===== src/rtl/fetch_unit_pkg.sv =====
// rtl/fetch_unit_pkg.sv - shared constants for the instruction fetch stage
package fetch_unit_pkg;
   localparam logic [31:0] NOP_INSTR    = 32'h0000_0013;
   localparam logic [31:0] DEF_RESET_PC = 32'h0000_0000;
   localparam int          PC_STEP      = 4;
endpackage


===== src/rtl/fetch_unit_fifo.sv =====
// rtl/fetch_unit_fifo.sv - DEPTH-entry sync FIFO of {pc, instr} with flush
module fetch_fifo
   import fetch_unit_pkg::*;
#(
   parameter int DEPTH = 2,
   parameter int WIDTH = 64
) (
   input  logic                     clk,
   input  logic                     rst_n,
   input  logic                     i_push,
   input  logic [WIDTH-1:0]         i_data,
   input  logic                     i_pop,
   input  logic                     i_flush,
   output logic                     o_full,
   output logic                     o_empty,
   output logic [$clog2(DEPTH):0]   o_count,
   output logic [WIDTH-1:0]         o_head
);
   localparam int AW = $clog2(DEPTH);
   localparam int CW = AW + 1;

   logic [WIDTH-1:0] r_mem [DEPTH];
   logic [AW-1:0]    r_wr;
   logic [AW-1:0]    r_rd;
   logic [CW-1:0]    r_count;
   logic             w_push;
   logic             w_pop;

   assign o_count = r_count;
   assign o_empty = (r_count == '0);
   assign o_full  = (r_count == CW'(DEPTH));
   assign o_head  = r_mem[r_rd];
   assign w_pop   = i_pop & ~o_empty;
   // A push on a full FIFO is only taken when the head leaves in the same cycle.
   assign w_push  = i_push & (~o_full | w_pop);

   always_ff @(posedge clk or negedge rst_n) begin
      if (!rst_n) begin
         r_wr    <= '0;
         r_rd    <= '0;
         r_count <= '0;
      end else if (i_flush) begin
         r_wr    <= '0;
         r_rd    <= '0;
         r_count <= '0;
      end else begin
         if (w_push) r_wr <= r_wr + AW'(1);
         if (w_pop)  r_rd <= r_rd + AW'(1);
         if (w_push && !w_pop)      r_count <= r_count + CW'(1);
         else if (!w_push && w_pop) r_count <= r_count - CW'(1);
      end
   end

   always_ff @(posedge clk) begin
      if (w_push && !i_flush) r_mem[r_wr] <= i_data;
   end
endmodule


===== src/rtl/fetch_unit.sv =====
// rtl/fetch_unit.sv - fetch stage: PC, credit-limited imem requests, redirect flush
module fetch_unit
   import fetch_unit_pkg::*;
#(
   parameter int                    DATA_WIDTH = 32,
   parameter int                    ADDR_WIDTH = 32,
   parameter logic [ADDR_WIDTH-1:0] RESET_PC   = ADDR_WIDTH'(DEF_RESET_PC),
   parameter int                    DEPTH      = 2
) (
   input  logic                  clk,
   input  logic                  rst_n,
   output logic                  imem_req_valid,
   input  logic                  imem_req_ready,
   output logic [ADDR_WIDTH-1:0] imem_req_addr,
   input  logic                  imem_rsp_valid,
   input  logic [DATA_WIDTH-1:0] imem_rsp_data,
   input  logic                  redirect_valid,
   input  logic [ADDR_WIDTH-1:0] redirect_pc,
   output logic                  instr_valid,
   input  logic                  instr_ready,
   output logic [DATA_WIDTH-1:0] instr,
   output logic [ADDR_WIDTH-1:0] instr_pc
);
   localparam int AW = $clog2(DEPTH);
   localparam int CW = AW + 1;
   localparam int FW = ADDR_WIDTH + DATA_WIDTH;

   logic [ADDR_WIDTH-1:0] r_pc;
   logic [CW-1:0]         r_inflight;
   logic [CW-1:0]         r_drop;
   logic [ADDR_WIDTH-1:0] r_pcq [DEPTH];
   logic [AW-1:0]         r_pcq_wr;
   logic [AW-1:0]         r_pcq_rd;

   logic                  w_pop;
   logic                  w_acc;
   logic                  w_rsp;
   logic                  w_keep;
   logic [CW:0]           w_credit;
   logic                  w_full;
   logic                  w_empty;
   logic [CW-1:0]         w_count;
   logic [FW-1:0]         w_head;

   assign w_pop = instr_valid & instr_ready;
   // Every slot is reserved at request time: outstanding, to-be-dropped and buffered words.
   assign w_credit = (CW+1)'(r_inflight) + (CW+1)'(r_drop) + (CW+1)'(w_count)
                   - (CW+1)'(w_pop);
   assign imem_req_valid = rst_n & (w_credit < (CW+1)'(DEPTH));
   assign imem_req_addr  = r_pc;
   assign w_acc  = imem_req_valid & imem_req_ready;
   assign w_rsp  = imem_rsp_valid & ((r_drop != '0) | (r_inflight != '0));
   assign w_keep = w_rsp & (r_drop == '0) & ~redirect_valid;

   always_ff @(posedge clk or negedge rst_n) begin
      if (!rst_n) begin
         r_pc       <= RESET_PC;
         r_inflight <= '0;
         r_drop     <= '0;
         r_pcq_wr   <= '0;
         r_pcq_rd   <= '0;
      end else if (redirect_valid) begin
         r_pc       <= {redirect_pc[ADDR_WIDTH-1:2], 2'b00};
         r_inflight <= '0;
         r_drop     <= r_drop + r_inflight + CW'(w_acc) - CW'(w_rsp);
         r_pcq_wr   <= '0;
         r_pcq_rd   <= '0;
      end else begin
         if (w_acc) begin
            r_pc     <= r_pc + ADDR_WIDTH'(PC_STEP);
            r_pcq_wr <= r_pcq_wr + AW'(1);
         end
         if (w_keep) r_pcq_rd <= r_pcq_rd + AW'(1);
         if (w_rsp && (r_drop != '0)) r_drop <= r_drop - CW'(1);
         r_inflight <= r_inflight + CW'(w_acc) - CW'(w_keep);
      end
   end

   always_ff @(posedge clk) begin
      if (w_acc && !redirect_valid) r_pcq[r_pcq_wr] <= r_pc;
   end

   fetch_fifo #(
      .DEPTH (DEPTH),
      .WIDTH (FW)
   ) u_fifo (
      .clk     (clk),
      .rst_n   (rst_n),
      .i_push  (w_keep),
      .i_data  ({r_pcq[r_pcq_rd], imem_rsp_data}),
      .i_pop   (w_pop),
      .i_flush (redirect_valid),
      .o_full  (w_full),
      .o_empty (w_empty),
      .o_count (w_count),
      .o_head  (w_head)
   );

   assign instr_valid = ~w_empty;
   assign instr       = w_empty ? DATA_WIDTH'(NOP_INSTR) : w_head[DATA_WIDTH-1:0];
   assign instr_pc    = w_empty ? '0 : w_head[DATA_WIDTH +: ADDR_WIDTH];

   a_rsp_protocol: assert property (@(posedge clk) disable iff (!rst_n)
      imem_rsp_valid |-> ((r_inflight != '0) || (r_drop != '0)));
   a_no_overflow: assert property (@(posedge clk) disable iff (!rst_n)
      (w_keep && w_full) |-> w_pop);
endmodule


===== config.mk =====
export PLATFORM = asap7
export DESIGN_NAME = fetch_unit
export DESIGN_NICKNAME = d
export VERILOG_FILES = /design/src/rtl/fetch_unit_pkg.sv /design/src/rtl/fetch_unit_fifo.sv /design/src/rtl/fetch_unit.sv
export SDC_FILE = /design/constraint.sdc
export NUM_CORES = 1
export LEC_CHECK = 0
export BUFFER_PORTS_ARGS = -buffer_cell BUFx2_ASAP7_75t_R
export CAP_MARGIN = 15
export CORE_ASPECT_RATIO = 0.5
export CORE_MARGIN = 2
export CORE_UTILIZATION = 45
export CORNER = WC
export DETAILED_ROUTE_END_ITERATION = 8
export PLACE_DENSITY = 0.66
export REMOVE_ABC_BUFFERS = 1
export SYNTH_ARGS = -nofsm -noshare
export SYNTH_HDL_FRONTEND = slang
export SYNTH_HIERARCHICAL = 1
export SYNTH_MINIMUM_KEEP_SIZE = 0
export SYNTH_SLANG_ARGS = --single-unit

===== constraint.sdc =====
# times in ps, capacitances in fF
create_clock -name clk -period 1012 [get_ports clk]
set_input_delay 202.4 -clock clk [delete_from_list [all_inputs] [get_ports clk]]
set_output_delay 202.4 -clock clk [all_outputs]
set_load 1 [all_outputs]

-- Word-level counts from Yosys, hierarchy flattened
Memories as Yosys holds them, arrays and structs flattened.
Cells that the tools add are included.
- bits in writable memories: 192
- word-level logic and storage cells: 81
- bits in registers: 42
- bits of input ports: 70
- memories: 2
- order comparisons: 1
- mux-type cells: 22
- reduce and logical (&&, ||, !) cells: 18
- bitwise operators: 13
- equality and inequality tests: 1
- $add $sub $neg: 16
- memories (memory ; depth ; width ; rd ports ; clocked after memory_dff ; write ports ; line ; RTL):
    u_fifo.r_mem ; 2 ; 64 ; 1 ; 0 ; 1 ; fetch_unit_fifo.sv:22 ; logic [WIDTH-1:0] r_mem [DEPTH];
    r_pcq ; 2 ; 32 ; 1 ; 0 ; 1 ; fetch_unit.sv:31 ; logic [ADDR_WIDTH-1:0] r_pcq [DEPTH];
- operators with widths (kind ; count):
    $mux 32 ; 4
    $add 32x3->32 const B ; 1
    $reduce_bool 2->1 ; 7
    $mux 1 ; 12
    $mux 2 ; 6
    $and 1x1->1 ; 8
    $logic_and 1x1->1 ; 5
    $add 1x1->1 const B ; 4
    $add 2x1->2 ; 2
    $logic_not 2->1 ; 2
    $sub 2x1->2 ; 2
    $sub 2x1->2 const B ; 2
    $add 2x2->3 ; 1
    $add 3x2->3 ; 1
    $logic_not 1->1 ; 3
    $lt 3x2->1 const B ; 1
    $not 1->1 ; 3
    $reduce_bool 3->1 ; 1
    $sub 3x1->3 ; 1
    $add 2x1->2 const B ; 1
    $add 2x2->2 ; 1
    $eq 2x2->1 const B ; 1
    $or 1x1->1 ; 2

-- Logic depth before layout (Yosys ltp)
Gate-level depths: netlist of run 1.
- depth after elaboration: 11
- mapped depth: 14

-- Cells and area by module
Netlist of run 1, hierarchy kept.
- modules (own cells, without submodules) (module ; area an instance (um^2) ; cells an instance ; seq. area each (um^2) ; times used):
    fetch_fifo ; 89.740 ; 664 ; 38.841 ; 1
    fetch_unit ; 84.345 ; 672 ; 31.143 ; 1

-- Worst setup path before layout of run 1
OpenSTA, ideal clock, no wires.
- path type: register -> output
- start point: register u_fifo.r_count[0] (netlist: u_fifo/o_count[0])
- end point: output port imem_req_valid
- arrival time: 587.2 ps
- path buffers: 1
- data required time: 809.6 ps
- slack: 222.4 ps
- stages on the path, launching flop included: 9
- cell sequence: DFFASRHQNx1 AND2x2 INVx1 AND3x1 FAx1 OR4x1 BUFx2 NAND2x1 AND2x2
- cells in the longest elaborated chain, start to end: 6
- elaborated cells between the ends (all ways): 7
- ends and longest elaborated chain (what ; line ; RTL):
    start: declaration ; fetch_unit_fifo.sv:25 ; logic [CW-1:0] r_count;
    start signal: assignment ; fetch_unit_fifo.sv:49 ; if (w_push && !w_pop) r_count <= r_count + CW'(1);
    start signal: assignment ; fetch_unit_fifo.sv:50 ; else if (!w_push && w_pop) r_count <= r_count - CW'(1);
    $logic_not 2->1 ; fetch_unit_fifo.sv:30 ; assign o_empty = (r_count == '0);
    net w_empty ; fetch_unit.sv:41 ; logic w_empty;
    $not 1->1 ; fetch_unit.sv:99 ; assign instr_valid = ~w_empty;
    $and 1x1->1 ; fetch_unit.sv:45 ; assign w_pop = instr_valid & instr_ready;
    $sub 3x1->3 ; fetch_unit.sv:48 ; - (CW+1)'(w_pop);
    $lt 3x2->1 ; fetch_unit.sv:49 ; assign imem_req_valid = rst_n & (w_credit < (CW+1)'(DEPTH));
    $and 1x1->1 ; fetch_unit.sv:49 ;
    end: declaration ; fetch_unit.sv:12 ; output logic imem_req_valid,
The timed path passes the listed nets, and every way through them passes these cells.

-- Worst setup path in the final report of run 1
- start point: register u_fifo.r_count[0] (netlist: u_fifo/o_count[0])
- end point: output port imem_req_valid
- cells in the longest elaborated chain, start to end: 6
- elaborated cells between the ends (all ways): 7
- ends and longest elaborated chain (what ; line ; RTL):
    $logic_not 2->1 ; fetch_unit_fifo.sv:30 ;
    net w_empty ; fetch_unit.sv:41 ;
    $not 1->1 ; fetch_unit.sv:99 ;
    $and 1x1->1 ; fetch_unit.sv:45 ;
    net w_pop ; fetch_unit.sv:35 ; logic w_pop;
    $sub 3x1->3 ; fetch_unit.sv:48 ;
    $lt 3x2->1 ; fetch_unit.sv:49 ;
    $and 1x1->1 ; fetch_unit.sv:49 ;
The timed path passes the listed nets, and every way through them passes these cells.

==> reports/metrics.csv, run 1 <==
stage,metric,value,unit
die,I/O pins,168,
placed_design,placed insts,1576,
power_and_ir_drop,Logic pwr share,33.0,%
power_and_ir_drop,Cell Int Power,537,uW
critical_path,critical path required time,810,ps
power_and_ir_drop,Pwr per Cell Area,4110,nW/um^2
timing,final-report setup violation count,0,
critical_path,CP bufs+invs,3,
drt,M4 WL,264,um
die,starting density of the core,46.4,%
cells_and_area,area delta synth->final,8.35,%
status,status,"finished, violations left",
power_and_ir_drop,switch share,30.5,%
critical_path,crit path kind,flip-flop to output port,
drt,vias per cell,7.40,
drt,DR pass1 iterations,4,
clock_tree,worst skew pair latency,119,ps
timing,RSZ-0062 raised after global routing,no,
status,failing checks,max-slew violations,
timing,Clock Skews,11.0,ps
clock_tree,Root Driver,BUFx8,
cells_and_area,fraction of layout cells with a size suffix above 1,39.3,%
critical_path,CP dominant cell by count,AND2x2,
clock_tree,clock tree buffer depth,3,
job,maxcap violations,0,
cells_and_area,Final nets,1538,
global_routing,global route total overflow,0,
die,cell row count,50,
drt,Post-Route WL,3890,um
drt,M2 wire length,1400,um
global_routing,first-pass GRT wire length,5980,um
clock_tree,# hold bufs at CTS,0,
yosys,syn avg cell area,0.130,sq um
timing,"Slew Viols, Final",32,
critical_path,Crit path max-delay family,simple AND/OR/NAND/NOR gates,
cells_and_area,fin cells,1600,
critical_path,"critical path, cell by cell",AND2x2 -> INVx2 -> BUFx5 -> AND2x2 -> OA211x2 -> OAI21x1 -> NAND2x2 -> AND2x2 -> BUFx2,
clock_tree,CTS tree,done,
clock_tree,# H-tree levels,1,
drt,post-DR wirelength/cell,2.43,um
critical_path,max incr delay on CP,118,ps
critical_path,CP Data Arrival Time,752,ps
placed_design,GP Congestion,0.544,
power_and_ir_drop,Leak,2280,nW
power_and_ir_drop,Peak VDD IR,1.47,mV
timing,TNS Setup,0,ps
global_routing,All-Layer GR Usage,8.06,%
timing,worst slew pin tran,383,ps
clock_tree,Post-CTS Setup Bufs,0,
clock_tree,CTS sink count,228,
cells_and_area,antenna fix cells,0,
drt,final antenna-violating net count,0,
power_and_ir_drop,Clock power frac,20.0,%
placed_design,Buffers on Ports,163,
timing,maximum clock rate,1050,MHz
global_routing,largest net degree at the start of global routing,66,
die,Core Area,375,sq um
timing,slew margin rel.,-19.8,%
power_and_ir_drop,Tot Pwr,775,uW
critical_path,slowest cell on the critical path,DFFASRHQNx1,
placed_design,hpwl dp,2570,um
power_and_ir_drop,net switching power,236,uW
clock_tree,post-CTS resize count,1,
critical_path,crit path launch type,flip-flop,
yosys,Post-Synthesis Cells,1335,
yosys,"Cell Area, Synth",174,sq um
critical_path,Crit. End Element,output port,
timing,Tcrit/Tclk final,94.3,%
die,full die area,569,sq um
min_path,Hold/Removal Path Class,flip-flop to flip-flop,
die,Die H,17.9,um
die,die extent in x,31.8,um
global_routing,number of global-route vias before repair,11400,
timing,Tmin final,955,ps
drt,initial DRC count,238,
yosys,yosys warns,33,
drt,routed wl M3,2020,um
drt,via count,11800,
power_and_ir_drop,Seq pwr share,47.0,%
drt,DRC,0,
timing,final hold viol count,0,
critical_path,crit-path max FO,63,
clock_tree,Num CTS Buffers,14,
clock_tree,Clock transition at path regs,26,ps
==> metrics by stage <==
| step | worst slack, ps | area, sq um | util, % | hold WS (ps) |
|---|---|---|---|---|
| 6_report | 57.2 | 189 | 50.3 | 79.5 |
| 5_1_grt | 20.4 | 189 | 50.3 | 81.5 |
| 4_1_cts | 8.45 | 188 | 50.3 | 79.7 |
| 2_1_floorplan | -284 | 165 | - | 76.7 |
| 3_3_place_gp | 134 | 183 | 48.8 | 78.6 |
| 3_5_place_dp | 121 | 183 | 48.8 | 79.5 |
==> flip-flops by register name, summed over array words and instances (netlist names) <==
register        flops
r_pcq_rd            1
r_drop              2
u_fifo/r_rd         1
u_fifo/r_mem      128
u_fifo/r_wr         1
r_inflight          2
imem_req_addr      30
r_pcq              60
u_fifo/o_count      2
r_pcq_wr            1
==> cell type report <==
cell class	instances	area (sq um)
multi-input combinational	847	87.1
tap	126	3.67
fill	1971	186
timing repair buffer	184	13.8
clock inverter	4	0.569
tie	46	2.01
sequential	228	70.0
clock buffer	20	4.91
inverter	145	6.40
==> worst register-to-register path, stage by stage, from the launching register on <==
cell         delay, ps
DFFASRHQNx1        118
AND2x2              72
INVx2               20
BUFx5               72
AND2x2              74
OA211x2             65
OR4x1               75
BUFx2               63
AOI211x1            36
BUFx3              115
OA21x2             103
==> cells in the final DEF (no fill, tap or decap), types with 6 or more instances in the layout <==
cell and count:
XNOR2x1 6, TIEHIx1 40, DFFASRHQNx1 40, BUFx2 177, OR3x1 19, NAND2x1 135, AO22x1 8, AND2x2 123
AOI21x1 160, DFFHQNx1 188, XNOR2x2 10, OR4x2 8, TIELOx1 6, OA211x2 7, AO21x1 89, OA21x2 131
OR4x1 14, INVx1 142, OAI21x1 19, AO21x2 61, BUFx16f 12, OR2x2 9
==> routing by layer <==
metal | vias up | part of all wire (%) | global-route usage, %
M7 | - | 0 | 0
M6 | 0 | 0 | 0
M5 | 0 | 5.2 | 2.49
M4 | 174 | 6.8 | 1.56
M3 | 574 | 52 | 17.7
M2 | 6511 | 36 | 17.1
M1 | 4583 | - | -
==> path summary, 6_finish.rpt <==
kind | start | slack, ps | endpoint | depth (start not counted)
min | r_pcq[0][31]$_DFFE_PP_ | 79 | r_pcq[0][31]$_DFFE_PP_ | 1
min in group asynchronous | rst_n | 105 | u_fifo/r_wr$_DFFE_PN0P_ | 1
max in group asynchronous | rst_n | 730 | imem_req_addr[17]$_DFFE_PN0P_ | 2
max | u_fifo/o_count[0]$_DFFE_PN0P_ | 57 | imem_req_valid | 9
min reg2reg | r_pcq[0][31]$_DFFE_PP_ | 79 | r_pcq[0][31]$_DFFE_PP_ | 1
max reg2reg | u_fifo/o_count[0]$_DFFE_PN0P_ | 174 | r_pcq[1][12]$_DFFE_PP_ | 10
==> power by group through the flow <==
stage / logic, mW / clock network, mW / registers, mW
2_1_floorplan: 0.218 / 0 / 0.368
3_3_place_gp: 0.250 / 0 / 0.370
3_5_place_dp: 0.255 / 0 / 0.372
4_1_cts: 0.256 / 0.157 / 0.365
5_1_grt: 0.270 / 0.163 / 0.368
6_report: 0.256 / 0.155 / 0.364
No activity file was read; power rests on OpenSTA's default activity.
==> inputs of run 2 (changes only) <==
Settings changed: BUFFER_PORTS_ARGS -buffer_cell BUFx2_ASAP7_75t_R to -buffer_cell BUFx4_ASAP7_75t_R, GPL_ROUTABILITY_DRIVEN set to 0, GPL_TIMING_DRIVEN set to 0.
==> run 2 against run 1 <==
Net effect:
- cell count rose by 3.5%
- via count rose by 2.8%
- power rose by 1.4%
- clock skew rose by 1.2 ps
- largest power group unchanged
- sequential power barely moved
- clock power fell by 4%
- wire length rose by 1.6%
- largest cell class unchanged
- the flow now finishes without violations
==> reports/metrics.csv, run 2 (synthesis results as in run 1) <==
stage,metric,value,unit
critical_path,reg2reg end,r_pcq[1][5]$_DFFE_PP_,
timing,maximum clock rate,1040,MHz
timing,TNS Setup,0,ps
cells_and_area,area occupied by multi-input gates,87.2,sq um
critical_path,"critical path, cell by cell",AND2x4 -> INVx4 -> BUFx10 -> AND3x1 -> FAx1 -> BUFx3 -> OR4x2 -> NAND2x2 -> AND2x2 -> BUFx4,
cells_and_area,design area,203,sq um
cells_and_area,fraction of layout cells with a size suffix above 1,41.6,%
die,cell row count,50,
cells_and_area,register area,70.0,sq um
min_path,min-delay src,r_pcq[0][11]$_DFFE_PP_,
critical_path,max incr delay on CP,105,ps
clock_tree,CTS sink count,228,
timing,Tmin final,959,ps
critical_path,slowest cell on the critical path,OR4x2,
critical_path,CP bufs+invs,4,
cells_and_area,max FFs per register,128,
power_and_ir_drop,Leak,2840,nW
cells_and_area,most frequent cells in the layout,"DFFHQNx1 (188), BUFx4 (163), AOI21x1 (160)",
clock_tree,Clock transition at path regs,24,ps
clock_tree,worst skew pair latency,119,ps
critical_path,crit-path max FO,18,
cells_and_area,"commonest non-fill, non-tap cell in the layout",DFFHQNx1,
global_routing,global route total overflow,0,
cells_and_area,fillers,1929,
die,Die H,17.9,um
power_and_ir_drop,Pwr per Cell Area,3870,nW/um^2
timing,final hold viol count,0,
drt,final antenna-violating net count,0,
timing,worst slew pin tran,271,ps
min_path,worst hold endpoint,r_pcq[0][11]$_DFFE_PP_,
min_path,number of cells on the worst hold path,1,
power_and_ir_drop,Peak VDD IR,1.37,mV
die,die extent in x,31.8,um
placed_design,hpwl dp,2970,um
critical_path,reg2reg path depth,16,
clock_tree,CTS tree,done,
cells_and_area,antenna fix cells,0,
critical_path,CP startpoint,u_fifo/o_count[0]$_DFFE_PN0P_,
timing,"Slew Viols, Final",0,
timing,slew margin rel.,15.3,%
die,I/O pins,168,
placed_design,Buffers on Ports,163,
drt,vias per cell,7.35,
drt,initial DRC count,178,
drt,via count,12200,
drt,DRC,0,
drt,post-DR wirelength/cell,2.38,um
global_routing,first-pass GRT wire length,6060,um
die,full die area,569,sq um
timing,RSZ-0062 raised after global routing,no,
critical_path,worst reg-to-reg setup slack,147,ps
placed_design,dpl cell area,197,sq um
timing,final-report setup violation count,0,
status,status,"complete, no violations",
die,starting density of the core,46.4,%
critical_path,crit path launch type,flip-flop,
critical_path,Crit path max-delay family,simple AND/OR/NAND/NOR gates,
global_routing,number of global-route vias before repair,11500,
critical_path,CP Data Arrival Time,757,ps
clock_tree,# H-tree levels,1,
critical_path,critical path required time,810,ps
timing,Clock Skews,12.2,ps
timing,Tcrit/Tclk final,94.8,%
drt,DR pass1 iterations,5,
cells_and_area,Final nets,1595,
drt,Post-Route WL,3950,um
die,Core Area,375,sq um
cells_and_area,Reg with most FFs,u_fifo/r_mem,
clock_tree,Root Driver,BUFx8,
clock_tree,Num CTS Buffers,14,
cells_and_area,area delta synth->final,16.6,%
critical_path,Crit. End Element,output port,
global_routing,All-Layer GR Usage,8.19,%
clock_tree,clock tree buffer depth,3,
critical_path,R2R Path Start,u_fifo/o_count[0]$_DFFE_PN0P_,
job,maxcap violations,0,
min_path,Hold/Removal Path Class,flip-flop to flip-flop,
critical_path,crit path kind,flip-flop to output port,
global_routing,largest net degree at the start of global routing,65,
## run 2: cell types whose count changed in the layout (fill, tap and decap cells not counted), moves of 2 or more
cell,before,now
BUFx2,177,8
BUFx4,0,163
BUFx4f,1,4
BUFx3,3,8
INVx3,4,2
BUFx6f,2,52
BUFx5,5,0
BUFx12f,0,8
## run 2: layout make-up
cell class / count / share of cell area, %
well taps: 126 / 1.81
inverters: 145 / 3.17
repair buffers: 241 / 14.1
tie cells: 46 / 0.992
flip-flops and latches: 228 / 34.5
multi-input cells: 847 / 43.0
clock inverters: 2 / 0.0934
clock buffers: 21 / 2.39
## run 2: where the power goes
group	leakage (nW)	switching [mW]	total (mW)	internal, mW
Sequential	701	0.0501	0.365	0.314
Clock	105	0.0719	0.149	0.0773
Combinational	2030	0.113	0.272	0.157
## run 2: routing by layer
layer | GRT usage (%) | share of wire, % | vias to the layer above | wire, um
M5 | 3.21 | 6.9 | 6 | 271
M1 | - | - | 4696 | -
M6 | 0 | 0 | 0 | 0
M7 | 0.00992 | 0 | - | 0
M2 | 17.0 | 36 | 6671 | 1410
M4 | 1.74 | 6.9 | 207 | 273
M3 | 17.7 | 51 | 589 | 2000
## run 2: worst max path at each step
stage,end,cells after the start,slack (ps)
CTS,imem_req_valid,10,21
global placement,r_pcq[1][9]$_DFFE_PP_,7,-639
floorplan,r_pcq[1][10]$_DFFE_PP_,7,-284
global route,imem_req_valid,10,25
detailed placement,imem_req_valid,9,25
finish,imem_req_valid,10,53
## run 2: what timing repair did
item,4_1_cts,5_1_grt
setup buffers,3,1
resized for setup,4,0
setup endpoints to repair,1,1
hold buffers,0,0
pin swaps,1,0
## run 2: metrics by stage
step / std cells / setup WS, ps / hold WS, ps / total power, mW / utilization (%)
after floorplan: 1266 / -284 / 76.7 / 0.586 / -
final: 1656 / 52.5 / 79.1 / 0.786 / 54.2
after global routing: 1656 / 24.8 / 80.8 / 0.812 / 54.2
after CTS: 1655 / 21.1 / 79.7 / 0.788 / 54.1
after detailed placement: 1629 / 25.1 / 79.6 / 0.642 / 52.7
after global placement: 1555 / -639 / 78.5 / 0.633 / 49.6
==> inputs of run 3 (changes only) <==
Settings changed: BUFFER_PORTS_ARGS -buffer_cell BUFx4_ASAP7_75t_R to not set, DONT_BUFFER_PORTS set to 1, PLACE_DENSITY 0.66 to not set.
Clock period 1012 ps to 954 ps, I/O delays scaled along.
==> run 3 against run 2 <==
Net effect:
- cell area shrank 8.2%
- non-clock buffer count shrank 166
- register-to-register slack lost 71 ps
- first-iteration DRC count shrank 8.4%
- count of clock-buffer cells in the layout is the same
- clock power grew 11%
- power grew 4.2%
- utilization shrank 4.4 points
- via count shrank 6.1%
- largest power group unchanged
==> reports/metrics.csv, run 3 (synthesis results as in run 1) <==
stage,metric,value,unit
status,status,"complete, no violations",
cells_and_area,max FFs per register,128,
global_routing,All-Layer GR Usage,8.17,%
cells_and_area,Reg with most FFs,u_fifo/r_mem,
timing,RSZ-0062 raised after global routing,no,
critical_path,crit path kind,flip-flop to output port,
critical_path,Crit. End Element,output port,
power_and_ir_drop,Seq pwr share,47.2,%
power_and_ir_drop,Clock power frac,20.3,%
drt,initial DRC count,163,
drt,via count,11400,
drt,routed wl M3,1960,um
clock_tree,# H-tree levels,1,
critical_path,CP Data Arrival Time,719,ps
critical_path,slowest cell on the critical path,DFFASRHQNx1,
power_and_ir_drop,net switching power,247,uW
clock_tree,Root Driver,BUFx8,
drt,final antenna-violating net count,0,
critical_path,crit-path max FO,34,
drt,Post-Route WL,3940,um
clock_tree,CTS tree,done,
timing,final hold viol count,0,
cells_and_area,fillers,1882,
drt,M2 wire length,1460,um
cells_and_area,fin cells,1491,
die,Core Area,375,sq um
power_and_ir_drop,switch share,30.2,%
cells_and_area,Final nets,1429,
drt,DR pass1 iterations,4,
power_and_ir_drop,Logic pwr share,32.5,%
clock_tree,worst skew pair latency,119,ps
critical_path,"critical path, cell by cell",AND2x4 -> INVx6 -> AND3x1 -> FAx1 -> BUFx3 -> OR4x2 -> NAND2x2 -> AND2x2,
power_and_ir_drop,Leak,2400,nW
drt,DRC,0,
die,I/O pins,168,
critical_path,critical path required time,763,ps
critical_path,max incr delay on CP,127,ps
clock_tree,clock tree buffer depth,3,
die,starting density of the core,46.4,%
clock_tree,Num CTS Buffers,14,
cells_and_area,fraction of layout cells with a size suffix above 1,34.6,%
critical_path,CP bufs+invs,2,
timing,Tcrit/Tclk final,95.4,%
global_routing,largest net degree at the start of global routing,65,
timing,Tmin final,910,ps
critical_path,Crit path max-delay family,simple AND/OR/NAND/NOR gates,
cells_and_area,design area,186,sq um
power_and_ir_drop,Tot Pwr,819,uW
power_and_ir_drop,Cell Int Power,569,uW
power_and_ir_drop,Peak VDD IR,1.42,mV
timing,maximum clock rate,1100,MHz
job,maxcap violations,0,
cells_and_area,"commonest non-fill, non-tap cell in the layout",DFFHQNx1,
timing,slew margin rel.,16.9,%
placed_design,hpwl dp,2950,um
cells_and_area,area delta synth->final,7.06,%
timing,final-report setup violation count,0,
placed_design,placed insts,1466,
placed_design,Buffers on Ports,0,
clock_tree,CTS sink count,228,
cells_and_area,final core utilization,49.7,%
clock_tree,Clock transition at path regs,24,ps
die,full die area,569,sq um
timing,TNS Setup,0,ps
drt,vias per cell,7.66,
timing,"Slew Viols, Final",0,
die,Die H,17.9,um
cells_and_area,most frequent cells in the layout,"DFFHQNx1 (188), AOI21x1 (160), INVx1 (142)",
global_routing,number of global-route vias before repair,10800,
critical_path,crit path launch type,flip-flop,
die,die extent in x,31.8,um
drt,post-DR wirelength/cell,2.64,um
drt,M4 WL,279,um
cells_and_area,antenna fix cells,0,
timing,Clock Skews,11.6,ps
die,cell row count,50,
power_and_ir_drop,Pwr per Cell Area,4400,nW/um^2
global_routing,first-pass GRT wire length,5950,um
global_routing,global route total overflow,0,
timing,worst slew pin tran,266,ps
min_path,Hold/Removal Path Class,input pin to async pin,
placed_design,dpl cell area,180,sq um
==> run 3: cell type report <==
class                           count  area (sq um)  share of cell area, %
Multi-Input combinational cell    847          87.2                   46.8
Sequential cell                   228          70.0                   37.6
Timing Repair Buffer               75          11.4                   6.10
Inverter                          145          6.46                   3.47
Clock buffer                       21          5.04                   2.71
Tap cell                          126          3.67                   1.97
Tie cell                           46          2.01                   1.08
Clock inverter                      3         0.525                  0.282
==> run 3: per-layer routing <==
metal | global-route usage, % | part of all wire [%]
M3 | 17.2 | 50
M2 | 17.5 | 37
M4 | 2.12 | 7.1
M6 | 0 | 0
M5 | 2.76 | 6.1
M7 | 0 | 0
==> run 3: metrics by stage <==
step,worst slack [ps],hold slack [ps]
finish,43.8,39.4
detailed placement,-4.03,79.2
floorplan,-342,76.7
global route,15.2,33.0
CTS,16.6,34.8
global placement,-685,78.5
==> run 3: power groups by stage <==
stage	Sequential, mW	Clock [mW]	Combinational [mW]
after CTS	0.387	0.168	0.268
after floorplan	0.391	0	0.231
after detailed placement	0.395	0	0.265
after global placement	0.395	0	0.255
after global routing	0.391	0.175	0.281
final	0.387	0.166	0.266
==> run 3: worst paths after layout <==
path                                               startpoint                       endpoint  slack [ps]  cells past startpoint
worst min register to register         r_pcq[0][11]$_DFFE_PP_         r_pcq[0][11]$_DFFE_PP_          79                      1
max in group asynchronous                               rst_n  imem_req_addr[11]$_DFFE_PN0P_         885                      0
worst max-delay path            u_fifo/o_count[1]$_DFFE_PN0P_                 imem_req_valid          44                      8
worst min-delay path                                    rst_n   imem_req_addr[4]$_DFFE_PN0P_          39                      0
worst max register to register  u_fifo/o_count[1]$_DFFE_PN0P_         r_pcq[1][21]$_DFFE_PP_          76                     15
min in group clk                               redirect_valid          r_drop[0]$_DFFE_PN0P_          62                      1
==> run 3: what timing repair did <==
item	CTS	global route
pin swaps	1	0
setup buffers	1	0
setup endpoints to repair	4	1
gates cloned	0	0
hold buffers	0	0
resized for setup	4	2
hold endpoints to repair	0	0
